## config.mk

```make
export PLATFORM = ihp-sg13g2
export DESIGN_NAME = alu_sequencer
export DESIGN_NICKNAME = d
export VERILOG_FILES = /design/src/rtl/alu_sequencer.sv
export SDC_FILE = /design/constraint.sdc
export NUM_CORES = 1
export LEC_CHECK = 0
export BUFFER_PORTS_ARGS = -buffer_cell sg13g2_buf_2
export CORE_ASPECT_RATIO = 1.1
export CORE_MARGIN = 20
export CORE_UTILIZATION = 46
export DETAILED_ROUTE_END_ITERATION = 7
export GPL_ROUTABILITY_DRIVEN = 0
export GPL_TIMING_DRIVEN = 0
export PLACE_DENSITY = 0.81
export SLEW_MARGIN = 30
export SYNTH_ARGS = -nofsm -noshare
export SYNTH_HDL_FRONTEND = slang
export SYNTH_SLANG_ARGS = --single-unit
```

## constraint.sdc

```tcl
create_clock -name clock -period 1.8 [get_ports clock]
set_input_delay 0.36 -clock clock [delete_from_list [all_inputs] [get_ports clock]]
set_output_delay 0.36 -clock clock [all_outputs]
set_load 0.05 [all_outputs]
```

## src/rtl/alu_sequencer.sv

```systemverilog
// Hardwired fetch/execute control unit for the Mini-SRC phase-1 datapath.
// Outputs are a Moore decode of the step register and the instruction held in IR.
module alu_sequencer (
  input  logic        clock,
  input  logic        clear,
  input  logic [31:0] IR,
  input  logic        mem_ready,
  input  logic        stop,
  output logic [15:0] Rin,
  output logic [15:0] Rout,
  output logic        HIin,
  output logic        LOin,
  output logic        PCin,
  output logic        MDRin,
  output logic        IRin,
  output logic        MARin,
  output logic        Yin,
  output logic        Zin,
  output logic        HIout,
  output logic        LOout,
  output logic        Zhighout,
  output logic        Zlowout,
  output logic        PCout,
  output logic        MDRout,
  output logic        Read,
  output logic        IncPC,
  output logic [4:0]  ALU_Control,
  output logic        run,
  output logic        instr_done
);

  typedef enum logic [3:0] {
    ST_RESET = 4'd0,
    ST_T0    = 4'd1,
    ST_T1    = 4'd2,
    ST_T2    = 4'd3,
    ST_T3    = 4'd4,
    ST_T4    = 4'd5,
    ST_T5    = 4'd6,
    ST_T6    = 4'd7,
    ST_HALT  = 4'd8
  } state_t;

  typedef enum logic [2:0] {
    CL_R3   = 3'd0,
    CL_MD   = 3'd1,
    CL_UN   = 3'd2,
    CL_NOP  = 3'd3,
    CL_HALT = 3'd4
  } class_t;

  function automatic class_t decode_class(input logic [4:0] op);
    case (op)
      5'h00, 5'h01, 5'h02, 5'h03, 5'h04,
      5'h05, 5'h06, 5'h07, 5'h08: decode_class = CL_R3;
      5'h0F, 5'h10:               decode_class = CL_MD;
      5'h11, 5'h12:               decode_class = CL_UN;
      5'h1B:                      decode_class = CL_HALT;
      default:                    decode_class = CL_NOP;
    endcase
  endfunction

  function automatic logic [15:0] one_hot16(input logic [3:0] idx);
    one_hot16 = 16'h0001 << idx;
  endfunction

  state_t      state_r;
  state_t      state_next_s;
  class_t      class_s;
  logic [4:0]  op_s;
  logic [3:0]  ra_s;
  logic [3:0]  rb_s;
  logic [3:0]  rc_s;
  logic        done_s;
  logic        ir_unused_s;

  assign op_s    = IR[31:27];
  assign ra_s    = IR[26:23];
  assign rb_s    = IR[22:19];
  assign rc_s    = IR[18:15];
  assign class_s = decode_class(op_s);
  // Low IR bits carry immediates that this phase never consumes.
  assign ir_unused_s = ^IR[14:0];

  // Final execute step for the current instruction class.
  always_comb begin
    done_s = 1'b0;
    case (state_r)
      ST_T3:   done_s = (class_s == CL_NOP) || (class_s == CL_HALT);
      ST_T4:   done_s = (class_s == CL_UN);
      ST_T5:   done_s = (class_s == CL_R3);
      ST_T6:   done_s = (class_s == CL_MD);
      default: done_s = 1'b0;
    endcase
  end

  // Step sequencing; T1 waits on memory, the done step picks HALT or T0.
  always_comb begin
    state_next_s = state_r;
    case (state_r)
      ST_RESET: state_next_s = ST_T0;
      ST_T0:    state_next_s = ST_T1;
      ST_T1: begin
        if (mem_ready) state_next_s = ST_T2;
        else           state_next_s = ST_T1;
      end
      ST_T2:    state_next_s = ST_T3;
      ST_T3, ST_T4, ST_T5, ST_T6: begin
        if (done_s) begin
          if ((class_s == CL_HALT) || stop) state_next_s = ST_HALT;
          else                              state_next_s = ST_T0;
        end else if (state_r == ST_T3) begin
          state_next_s = ST_T4;
        end else if (state_r == ST_T4) begin
          state_next_s = ST_T5;
        end else if (state_r == ST_T5) begin
          state_next_s = ST_T6;
        end else begin
          state_next_s = ST_T0;
        end
      end
      ST_HALT:  state_next_s = ST_HALT;
      default:  state_next_s = ST_RESET;
    endcase
  end

  // Step register; clear forces RESET immediately so every enable drops at once.
  always_ff @(posedge clock or posedge clear) begin
    if (clear) state_r <= ST_RESET;
    else       state_r <= state_next_s;
  end

  // Moore output decode.
  always_comb begin
    Rin         = 16'h0000;
    Rout        = 16'h0000;
    HIin        = 1'b0;
    LOin        = 1'b0;
    PCin        = 1'b0;
    MDRin       = 1'b0;
    IRin        = 1'b0;
    MARin       = 1'b0;
    Yin         = 1'b0;
    Zin         = 1'b0;
    HIout       = 1'b0;
    LOout       = 1'b0;
    Zhighout    = 1'b0;
    Zlowout     = 1'b0;
    PCout       = 1'b0;
    MDRout      = 1'b0;
    Read        = 1'b0;
    IncPC       = 1'b0;
    ALU_Control = 5'h00;
    instr_done  = done_s;
    if ((state_r == ST_RESET) || (state_r == ST_HALT)) run = 1'b0;
    else                                               run = 1'b1;
    case (state_r)
      ST_T0: begin
        PCout = 1'b1;
        MARin = 1'b1;
        IncPC = 1'b1;
        Zin   = 1'b1;
      end
      ST_T1: begin
        Zlowout = 1'b1;
        PCin    = 1'b1;
        Read    = 1'b1;
        MDRin   = 1'b1;
      end
      ST_T2: begin
        MDRout = 1'b1;
        IRin   = 1'b1;
      end
      ST_T3: begin
        case (class_s)
          CL_R3:   begin Rout = one_hot16(rb_s); Yin = 1'b1; end
          CL_MD:   begin Rout = one_hot16(ra_s); Yin = 1'b1; end
          CL_UN:   begin Rout = one_hot16(rb_s); Zin = 1'b1; ALU_Control = op_s; end
          default: Rout = 16'h0000;
        endcase
      end
      ST_T4: begin
        case (class_s)
          CL_R3:   begin Rout = one_hot16(rc_s); Zin = 1'b1; ALU_Control = op_s; end
          CL_MD:   begin Rout = one_hot16(rb_s); Zin = 1'b1; ALU_Control = op_s; end
          CL_UN:   begin Zlowout = 1'b1; Rin = one_hot16(ra_s); end
          default: Rout = 16'h0000;
        endcase
      end
      ST_T5: begin
        case (class_s)
          CL_R3:   begin Zlowout = 1'b1; Rin = one_hot16(ra_s); end
          CL_MD:   begin Zlowout = 1'b1; LOin = 1'b1; end
          default: Rin = 16'h0000;
        endcase
      end
      ST_T6: begin
        if (class_s == CL_MD) begin
          Zhighout = 1'b1;
          HIin     = 1'b1;
        end else begin
          Zhighout = 1'b0;
        end
      end
      default: Rin = 16'h0000;
    endcase
  end

endmodule

```

==> qor.txt, run 1 <==
Largest regs: state_r: 4 flops
via count of the first global-routing pass: 1,891
DRC violations left: 0
tap cell instance count: 0
unrepaired setup endpoints after global routing: yes
result of the run: finished, violations left
pins over their fanout limit: 0
maximum fanout along the worst path: 8
grt Metal3 use: 12.6%
YS warnings: 1
initial antenna violation count: 0
clock latency of the later-clocked register in the worst-skew pair: 0.14 ns
WL final: 8880 um
slew of the pin with the lowest slew margin: 0.272 ns
portion of synthesized cell area occupied by the leading cell type: 13.7%
highest-delay cell along the critical path: buf_4
maximum resistive drop on vdd: 7.26 mV
die height: 114 um
CTS Buf Count: 3
share of the yosys chip area belonging to registers: 8.46%
Final Slew Violations: 0
post-CTS clock slew at the launch and capture registers of the worst setup and hold paths: 0.03 ns
TritonCTS clock tree: done
Sink Count: 4
violated checks: negative setup slack
Design Power: 0.00108 W
routed length per instance: 25.9 um
Total Die Area: 12,300 um^2
minimum clock period: 1.81 ns
Worst Setup End Kind: primary output
Largest register FFs: 4
Yosys top cell by area: o21ai_1
ANT nets after route: 0
via count: 2,149
Metal4 global-route usage: 0%
via-per-instance ratio: 6.27
register area: 198 um^2
antenna diode count: 0
worst-case clock skew: 0.000473 ns
first-pass GRT wire length: 12,000 um
Static Leakage: 77.1 nW
Layout Nets: 381
busiest layer in global routing: Metal2
post-synthesis register bit count: 4
arrival time of data at the critical path endpoint: 1.45 ns
critical setup path kind: in -> out
share of the clock period used by the worst path after layout: 100%
fraction of layout cells with a size suffix above 1: 37.9%
starting DRC count in detailed routing: 206
Initial Utilization: 50.7%
Metal2 layer usage reported by global route: 24.3%
endpoints failing hold: 0
number of top-level design ports: 91
max-cap check violation count: 0
dominant cells by area after synthesis: o21ai_1 (14%), nor2_1 (12%), nor3_1 (10%), dfrbpq_1 (8.5%), a22oi_1 (8.4%)
iteration count of the initial detailed-routing pass: 4
layout filler cell count: 215
Final WS setup: -0.00666 ns
worst slew margin relative to its limit: 89.1%
cell breakdown of the critical path: buf_16, mux2_1, or3_1, and2_2, buf_1, nor2_2, a22oi_1, o21ai_1, buf_4
Top reg by flops: state_r
most frequent standard cell in the layout excluding fill and tap cells: buf_2
worst hold-check path type: reg -> reg
largest net degree at the start of global routing: 9
total half-perimeter wirelength after legalization and detailed placement: 6250 um
multi-input gate area in the final layout: 2160 um^2
top library cells by usage in the layout, fill and taps aside: buf_2 (53), buf_1 (37), o21ai_1 (35), nor2_1 (29), buf_4 (23)
Required @ worst endpoint: 1.44 ns
Port-buffer cells: 71
ys flop type: dfrbpq_1
# H-tree levels: 1
count of endpoints failing setup in the final report: 1
P per Cell Area: 285 nW/um^2
setup TNS: -0.00666 ns
nature of the critical path startpoint: primary input
slowest stage delay, CP: 0.17 ns
synthesized instance count: 239
Row Count: 18
fmax: 0.554 GHz
Die Span X: 108 um
Core ar.: 4570 um^2
cell area after technology mapping: 2320 um^2
Longest Clk Path Bufs: 2
Area Growth Syn to Fin: 64.3%
average cell area after synthesis: 9.69 um^2
final worst hold slack: 0.340 ns
clock root buffer master: buf_2
overall routing resource usage: 8.87%
sum of overflow across all layers after global routing: 0
count of distinct cell types in the synthesized netlist: 31
==> logic make-up (layout without fill, tap and decap cells) <==
kind of cell | count (synthesis) | count (layout) | synth area share (%)
AO/OA/AOI/OAI | 60 | 60 | 25.3
XOR/XNOR | 1 | 1 | 0.627
buffers and inverters | 26 | 129 | 8.85
flip-flops | 4 | 4 | 8.46
multiplexers | 1 | 1 | 0.783
other | 1 | 2 | 0.313
AND/OR/NAND/NOR | 146 | 146 | 55.7
==> Yosys cell counts (2+ instances only) <==
cell type and n:
nor2_1 37, o21ai_1 35, nor3_1 26, a22oi_1 18
buf_1 16, and2_1 15, nor2b_1 15, nand2b_1 13
nand2_1 10, or2_1 10, nor4_1 7, inv_1 6
a21oi_1 5, dfrbpq_1 4, nand3_1 3, buf_2 2
nor2b_2 2, or3_1 2
==> worst paths after layout <==
check	from	end	slack, ns	cells after the start
min in group asynchronous	clear	state_r[2]	0.49	2
worst min-delay path	state_r[3]	state_r[1]	0.34	1
worst max-delay path	IR[28]	Rout[10]	-0.007	9
worst min register to register	state_r[3]	state_r[1]	0.34	1
max in group asynchronous	clear	state_r[1]	1.29	2
worst max register to register	state_r[2]	state_r[0]	0.50	8
==> layer usage <==
| metal | vias to the layer above | part of all wire (%) | wire, um |
|---|---|---|---|
| Metal2 | 975 | 51 | 4520 |
| Metal4 | 0 | 9.1 | 804 |
| Metal1 | 1038 | - | - |
| Metal5 | - | 0 | 0 |
| Metal3 | 136 | 40 | 3550 |
==> area by class of cell <==
type	instances	share of cell area, %
Buffer	19	5.91
Clock buffer	3	0.715
Inverter	6	0.858
Multi-Input combinational cell	208	56.6
Sequential cell	4	5.20
Tie cell	2	0.381
Timing Repair Buffer	101	30.3
==> worst max-delay path, delay by kind of cell <==
kind                   cells  cell delay (ns)
and+or+nand+nor            3             0.34
buffers and inverters      3             0.30
AOI/OAI and AO/OA          2             0.27
muxes                      1             0.15
==> through the flow <==
stage               cells  setup slack, ns  utilization (%)  area [um^2]
global placement      311          -0.0945             65.5         3000
detailed placement    320           -0.316             66.9         3060
CTS                   333          -0.0116             75.1         3430
global route          343          -0.0942             83.3         3810
floorplan             240           0.0182                -         2350
finish                343         -0.00666             83.3         3810
==> power by group <==
part	switching, W	total [W]	internal, W
Sequential	0.0000306	0.000207	0.000176
Clock	0.0000242	0.0000567	0.0000325
Combinational	0.000529	0.000821	0.000292
Total	0.000583	0.00108	0.000501
==> repair_timing <==
action                                  4_1_cts  5_1_grt
endpoints found under the hold margin         0        0
pin swaps                                    17       24
hold buffers                                  0        0
setup buffers                                11       12
endpoints found under the setup margin       37       34
gates resized for setup                      42       44
Power figures use the tool's default switching activity.
==> run 2: changes to the inputs <==
Settings changed: GPL_TIMING_DRIVEN 0 to not set.
==> run 2 against run 1 <==
Sequential power shrank 2%. Flip-flop and latch count is the same. Largest power group unchanged. The flow now finishes without violations. Routed wire length shrank 16%. Critical path depth is the same. Via count decreased by 9.6%.
==> qor.txt, run 2 (synthesis results as in run 1) <==
pins over their fanout limit: 0 (unchanged)
post-route cell area: 3310 um^2 (was 3810 um^2)
via-per-instance ratio: 6.09 (was 6.27)
minimum clock period: 1.76 ns (was 1.81 ns)
arrival time of data at the critical path endpoint: 1.40 ns (was 1.45 ns)
initial antenna violation count: 0 (unchanged)
Longest Clk Path Bufs: 2 (unchanged)
slew of the pin with the lowest slew margin: 0.236 ns (was 0.272 ns)
first-pass GRT wire length: 10,700 um (was 12,000 um)
Top reg by flops: state_r (unchanged)
share of power burned in the clock network: 5.9% (was 5.2%)
ANT nets after route: 0 (unchanged)
tap cell instance count: 0 (unchanged)
WL final: 7480 um (was 8880 um)
Largest register FFs: 4 (unchanged)
Worst Reg2Reg Path Length in Cells: 8 (unchanged)
total stage count of the critical path: 9 (unchanged)
routed length per instance: 23.5 um (was 25.9 um)
via count: 1,942 (was 2,149)
number of standard cells in the final layout excluding fillers: 319 (was 343)
unrepaired setup endpoints after global routing: yes (unchanged)
via count of the first global-routing pass: 1,760 (was 1,891)
largest net degree at the start of global routing: 9 (unchanged)
top library cells by usage in the layout, fill and taps aside: buf_2 (63), o21ai_1 (35), nor2_1 (32), buf_4 (21), a22oi_1 (18) (was buf_2 (53), buf_1 (37), o21ai_1 (35), nor2_1 (29), buf_4 (23))
worst slew margin relative to its limit: 90.6% (was 89.1%)
maximum resistive drop on vdd: 5.30 mV (was 7.26 mV)
cell breakdown of the critical path: buf_2, and2_2, nand3_1, nor2b_2, buf_4, nor4_1, o21ai_1, o21ai_1, buf_2 (was buf_16, mux2_1, or3_1, and2_2, buf_1, nor2_2, a22oi_1, o21ai_1, buf_4)
P per Cell Area: 299 nW/um^2 (was 285 nW/um^2)
Static Leakage: 97.4 nW (was 77.1 nW)
hold-critical path depth: 1 (unchanged)
clock latency of the later-clocked register in the worst-skew pair: 0.15 ns (was 0.14 ns)
endpoint of the lowest-slack register-to-register path: state_r[0] (unchanged)
max-cap check violation count: 0 (unchanged)
Core ar.: 4570 um^2 (unchanged)
overall routing resource usage: 7.76% (was 8.87%)
post-CTS clock slew at the launch and capture registers of the worst setup and hold paths: 0.04 ns (was 0.03 ns)
highest-delay cell along the critical path: nor4_1 (was buf_4)
starting DRC count in detailed routing: 168 (was 206)
# H-tree levels: 1 (unchanged)
clock root buffer master: buf_2 (unchanged)
Row Count: 18 (unchanged)
iteration count of the initial detailed-routing pass: 4 (unchanged)
share of the clock period used by the worst path after layout: 97.8% (was 100%)
Area Growth Syn to Fin: 42.8% (was 64.3%)
count of endpoints failing setup in the final report: 0 (was 1)
P_sw: 0.000544 W (was 0.000583 W)
maximum fanout along the worst path: 8 (unchanged)
setup slack of the worst register-to-register path: 0.52 ns (was 0.50 ns)
critical setup path kind: in -> out (unchanged)
nature of the critical path startpoint: primary input (unchanged)
Port-buffer cells: 73 (was 71)
Comb power frac: 73.6% (was 75.7%)
sum of overflow across all layers after global routing: 0 (unchanged)
Total Die Area: 12,300 um^2 (unchanged)
family with the most delay on the worst path: simple AND/OR/NAND/NOR gates (unchanged)
Seq pwr share: 20.5% (was 19.1%)
buffering stage count on the worst path with inverters included: 3 (unchanged)
DRC violations left: 0 (unchanged)
timing endpoint of the critical path: Rout[8] (was Rout[10])
TritonCTS clock tree: done (unchanged)
placed inst area: 3000 um^2 (was 3060 um^2)
Worst Setup End Kind: primary output (unchanged)
fraction of layout cells with a size suffix above 1: 36.7% (was 37.9%)
Sink Count: 4 (unchanged)
most frequent standard cell in the layout excluding fill and tap cells: buf_2 (unchanged)
worst-case clock skew: 0.00832 ns (was 0.000473 ns)
worst hold-check path type: reg -> reg (unchanged)
antenna diode count: 0 (unchanged)
switch share: 55.1% (was 53.8%)
total half-perimeter wirelength after legalization and detailed placement: 6060 um (was 6250 um)
P_int: 0.000444 W (was 0.000501 W)
Design Power: 0.000989 W (was 0.00108 W)
Placed Instances: 313 (was 320)
number of top-level design ports: 91 (unchanged)
endpoints failing hold: 0 (unchanged)
Initial Utilization: 50.7% (unchanged)
final worst hold slack: 0.368 ns (was 0.340 ns)
Final Slew Violations: 0 (unchanged)
die height: 114 um (unchanged)
launching element of the worst setup path: IR[27] (was IR[28])
Required @ worst endpoint: 1.44 ns (about the same)
slowest stage delay, CP: 0.19 ns (was 0.17 ns)
reg2reg start: state_r[2] (unchanged)
Die Span X: 108 um (unchanged)
CTS Buf Count: 3 (unchanged)
Layout Nets: 357 (was 381)
fmax: 0.568 GHz (was 0.554 GHz)
result of the run: finished clean (was finished, violations left)
Largest regs: state_r: 4 flops (unchanged)
[run 2: power groups by stage]
stage                     sequential, W  combinational (W)  clock [W]
after floorplan                0.000197           0.000538          0
after global placement         0.000203           0.000692          0
after detailed placement       0.000204           0.000700          0
after CTS                      0.000203           0.000702  0.0000595
after global routing           0.000207           0.000777  0.0000645
final                          0.000203           0.000728  0.0000585
[run 2: worst min path at each step]
stage / to / start / slack (ns)
6_report: state_r[1] / state_r[3] / 0.37
5_1_grt: state_r[1] / state_r[3] / 0.38
4_1_cts: state_r[1] / state_r[3] / 0.36
3_5_place_dp: state_r[1] / state_r[3] / 0.34
3_3_place_gp: state_r[1] / state_r[3] / 0.34
2_1_floorplan: state_r[1] / state_r[3] / 0.30
[run 2: repair_timing]
item | in CTS | in global routing
resized for setup | 0 | 44
setup buffers | 0 | 3
setup endpoints to repair | 0 | 38
hold buffers | 0 | 0
[run 2: per-layer routing]
metal	vias up	track usage (%)	routed length (um)
Metal1	989	-	-
Metal2	867	20.5	3870
Metal3	86	11.3	3150
Metal4	0	0.359	458
Metal5	-	0	0
[run 2: layout make-up]
cell class | count | area, um^2
timing repair buffer | 96 | 974
multi-input combinational | 208 | 2060
inverter | 6 | 32.7
sequential | 4 | 196
clock buffer | 3 | 27.2
fill | 259 | 1260
tie | 2 | 14.5
[run 2: stage by stage]
step	TNS (ns)	util, %	setup WS [ns]
2_1_floorplan	0	-	0.0182
3_3_place_gp	0	65.6	0.0172
3_5_place_dp	0	65.6	0.00484
4_1_cts	0	66.2	0.00450
5_1_grt	-0.132	72.3	-0.0265
6_report	0	72.3	0.0398
[run 2: worst reg2reg max path: stages, from the launching register on]
cell and delay [ns]:
dfrbpq_1 0.22, nor2b_2 0.13, and2_2 0.13, a22oi_1 0.09, buf_4 0.13, o21ai_1 0.07
buf_1 0.10, o21ai_1 0.12, and4_1 0.17
==> run 3: changes to the inputs <==
Settings changed: ABC_AREA set to 1, PLACE_DENSITY 0.81 to 0.79.
==> run 3 against run 2 <==
The run now ends with negative setup slack unresolved. Critical endpoint is now Rout[11]. Utilization rose by 2.6 points. Via count up 12%. Non-clock buffer count increased by 14. Clock power up 39%. Sequential power decreased by 3%. Largest power group unchanged.
==> qor.txt, run 3 <==
post-CTS clock slew at the launch and capture registers of the worst setup and hold paths: 0.03 ns (was 0.04 ns)
Largest regs: state_r: 4 flops (unchanged)
quantity of hold-fixing buffers added after cts: 0 (unchanged)
unrepaired setup endpoints after global routing: yes (unchanged)
endpoints failing hold: 0 (unchanged)
maximum fanout along the worst path: 8 (unchanged)
dominant cells by area after synthesis: o21ai_1 (12%), nand2_1 (12%), nor4_1 (8.5%), nand3_1 (8.2%), dfrbpq_1 (7.7%) (was o21ai_1 (14%), nor2_1 (12%), nor3_1 (10%), dfrbpq_1 (8.5%), a22oi_1 (8.4%))
share of the yosys chip area belonging to registers: 7.67% (was 8.46%)
number of top-level design ports: 91 (unchanged)
Final WS setup: -0.0352 ns (was 0.0398 ns)
DRC violations left: 0 (unchanged)
Worst Setup End Kind: primary output (unchanged)
top library cells by usage in the layout, fill and taps aside: buf_2 (45), nand2_1 (42), o21ai_1 (35), inv_1 (27), buf_1 (27) (was buf_2 (63), o21ai_1 (35), nor2_1 (32), buf_4 (21), a22oi_1 (18))
fraction of layout cells with a size suffix above 1: 35.0% (was 36.7%)
ys flop type: dfrbpq_1 (unchanged)
Static Leakage: 106 nW (was 97.4 nW)
tap cell instance count: 0 (unchanged)
Row Count: 19 (was 18)
ANT nets after route: 0 (unchanged)
Metal2 layer usage reported by global route: 20.1% (was 20.5%)
TritonCTS clock tree: done (unchanged)
Metal4 global-route usage: 0% (was 0.359%)
nature of the critical path startpoint: primary input (unchanged)
iteration count of the initial detailed-routing pass: 4 (unchanged)
count of endpoints failing setup in the final report: 6 (was 0)
violated checks: negative setup slack
via count: 2,178 (was 1,942)
cell area after technology mapping: 2560 um^2 (was 2320 um^2)
layout filler cell count: 284 (was 259)
clock latency of the later-clocked register in the worst-skew pair: 0.15 ns (about the same)
overall routing resource usage: 7.70% (was 7.76%)
number of standard cells in the final layout excluding fillers: 363 (was 319)
via-per-instance ratio: 6.00 (was 6.09)
share of the clock period used by the worst path after layout: 102% (was 97.8%)
Yosys top cell by area: o21ai_1 (unchanged)
routed length per instance: 22.9 um (was 23.5 um)
Die Span X: 111 um (was 108 um)
portion of synthesized cell area occupied by the leading cell type: 12.4% (was 13.7%)
Placed Instances: 353 (was 313)
worst hold-check path type: reg -> reg (unchanged)
antenna diode count: 0 (unchanged)
post-synthesis register bit count: 4 (unchanged)
P per Cell Area: 294 nW/um^2 (was 299 nW/um^2)
minimum clock period: 1.84 ns (was 1.76 ns)
critical setup path kind: in -> out (unchanged)
Total Die Area: 13,100 um^2 (was 12,300 um^2)
Port-buffer cells: 73 (unchanged)
Layout Nets: 401 (was 357)
synthesized instance count: 273 (was 239)
total half-perimeter wirelength after legalization and detailed placement: 6520 um (was 6060 um)
average cell area after synthesis: 9.36 um^2 (was 9.69 um^2)
worst slew margin relative to its limit: 88.4% (was 90.6%)
fmax: 0.545 GHz (was 0.568 GHz)
largest net degree at the start of global routing: 9 (unchanged)
clock root buffer master: buf_4 (was buf_2)
CTS Buf Count: 3 (unchanged)
arrival time of data at the critical path endpoint: 1.48 ns (was 1.40 ns)
Final Slew Violations: 0 (unchanged)
Initial Utilization: 50.4% (was 50.7%)
worst-case clock skew: 0.000312 ns (was 0.00832 ns)
WL final: 8330 um (was 7480 um)
max-cap check violation count: 0 (unchanged)
count of distinct cell types in the synthesized netlist: 25 (was 31)
YS warnings: 1 (unchanged)
Largest register FFs: 4 (unchanged)
Area Growth Syn to Fin: 48.6% (was 42.8%)
Post-Place Worst Slack: -0.0392 ns (was 0.00484 ns)
cell types with the highest counts after synthesis: nand2_1 (42), o21ai_1 (35), inv_1 (28), nand3_1 (23), nor2_1 (22) (was nor2_1 (37), o21ai_1 (35), nor3_1 (26), a22oi_1 (18), buf_1 (16))
die height: 118 um (was 114 um)
initial antenna violation count: 0 (unchanged)
via count of the first global-routing pass: 1,903 (was 1,760)
Sink Count: 4 (unchanged)
pins over their fanout limit: 0 (unchanged)
Core ar.: 5070 um^2 (was 4570 um^2)
most frequent standard cell in the layout excluding fill and tap cells: buf_2 (unchanged)
sum of overflow across all layers after global routing: 0 (unchanged)
most instantiated library cell after synthesis: nand2_1 (was nor2_1)
# H-tree levels: 1 (unchanged)
result of the run: finished, violations left (was finished clean)
busiest layer in global routing: Metal2 (unchanged)
first-pass GRT wire length: 11,700 um (was 10,700 um)
Longest Clk Path Bufs: 2 (unchanged)
slew of the pin with the lowest slew margin: 0.291 ns (was 0.236 ns)
maximum resistive drop on vdd: 7.22 mV (was 5.30 mV)
starting DRC count in detailed routing: 221 (was 168)
grt Metal3 use: 11.7% (was 11.3%)
Top reg by flops: state_r (unchanged)
Required @ worst endpoint: 1.44 ns (about the same)
==> run 3: critical path, stage by stage <==
cell     delay (ns)
buf_16         0.06
inv_8          0.02
nand2_2        0.04
nor2_2         0.07
nor2b_2        0.05
nand2_2        0.05
nand3_1        0.12
nor2_2         0.11
nand2_2        0.14
o21ai_1        0.12
nand2_1        0.08
o21ai_1        0.07
buf_4          0.17
==> run 3: worst paths after layout <==
check	endpoint	slack (ns)	depth (start not counted)	start
min in group asynchronous	state_r[0]	0.47	2	clear
max in group asynchronous	state_r[2]	1.31	2	clear
worst max-delay path	Rout[11]	-0.04	13	IR[29]
worst max register to register	state_r[0]	0.60	12	state_r[2]
worst min register to register	state_r[3]	0.35	2	state_r[3]
worst min-delay path	state_r[3]	0.35	2	state_r[3]
==> run 3: cells by family after synthesis <==
family | Yosys count | synth area share, %
and+or+nand+nor | 157 | 55.2
buffers and inverters | 56 | 16.1
AOI/OAI and AO/OA | 55 | 20.8
DFF | 4 | 7.67
other | 1 | 0.284
==> run 3: metal layers <==
layer	part of all wire (%)	wire length, um
Metal2	50	4200
Metal3	42	3460
Metal4	7.9	654
Metal5	0.16	13
==> run 3: area by class of cell <==
| type | instances | area, um^2 | area share (%) |
|---|---|---|---|
| multi-input cells | 212 | 1990 | 52.4 |
| repair buffers | 110 | 1360 | 35.8 |
| flip-flops and latches | 4 | 196 | 5.16 |
| inverters | 32 | 194 | 5.11 |
| clock buffers | 3 | 43.5 | 1.15 |
| tie cells | 2 | 14.5 | 0.382 |
==> run 3: what timing repair did <==
item | 4_1_cts | 5_1_grt
setup buffers | 2 | 6
pin swaps | 0 | 10
gates resized for setup | 5 | 62
setup endpoints to repair | 16 | 36
==> run 3: stage by stage <==
stage          utilization (%)  hold WS [ns]  cell area [um^2]  TNS (ns)  total power (W)
6_report                  75.0         0.345              3800    -0.117          0.00112
5_1_grt                   75.0         0.367              3800     -1.91          0.00118
4_1_cts                   66.0         0.349              3340  -0.00158          0.00107
3_5_place_dp              64.2         0.341              3250    -0.365         0.000983
3_3_place_gp              64.2         0.318              3250    -0.153         0.000971
2_1_floorplan                -         0.298              2600         0         0.000791
==> run 3: where the power goes <==
part            total, W  switching, W  internal, W
Sequential      0.000196     0.0000199     0.000177
Clock          0.0000816     0.0000212    0.0000604
Combinational   0.000838      0.000592     0.000246
Total            0.00112      0.000633     0.000483
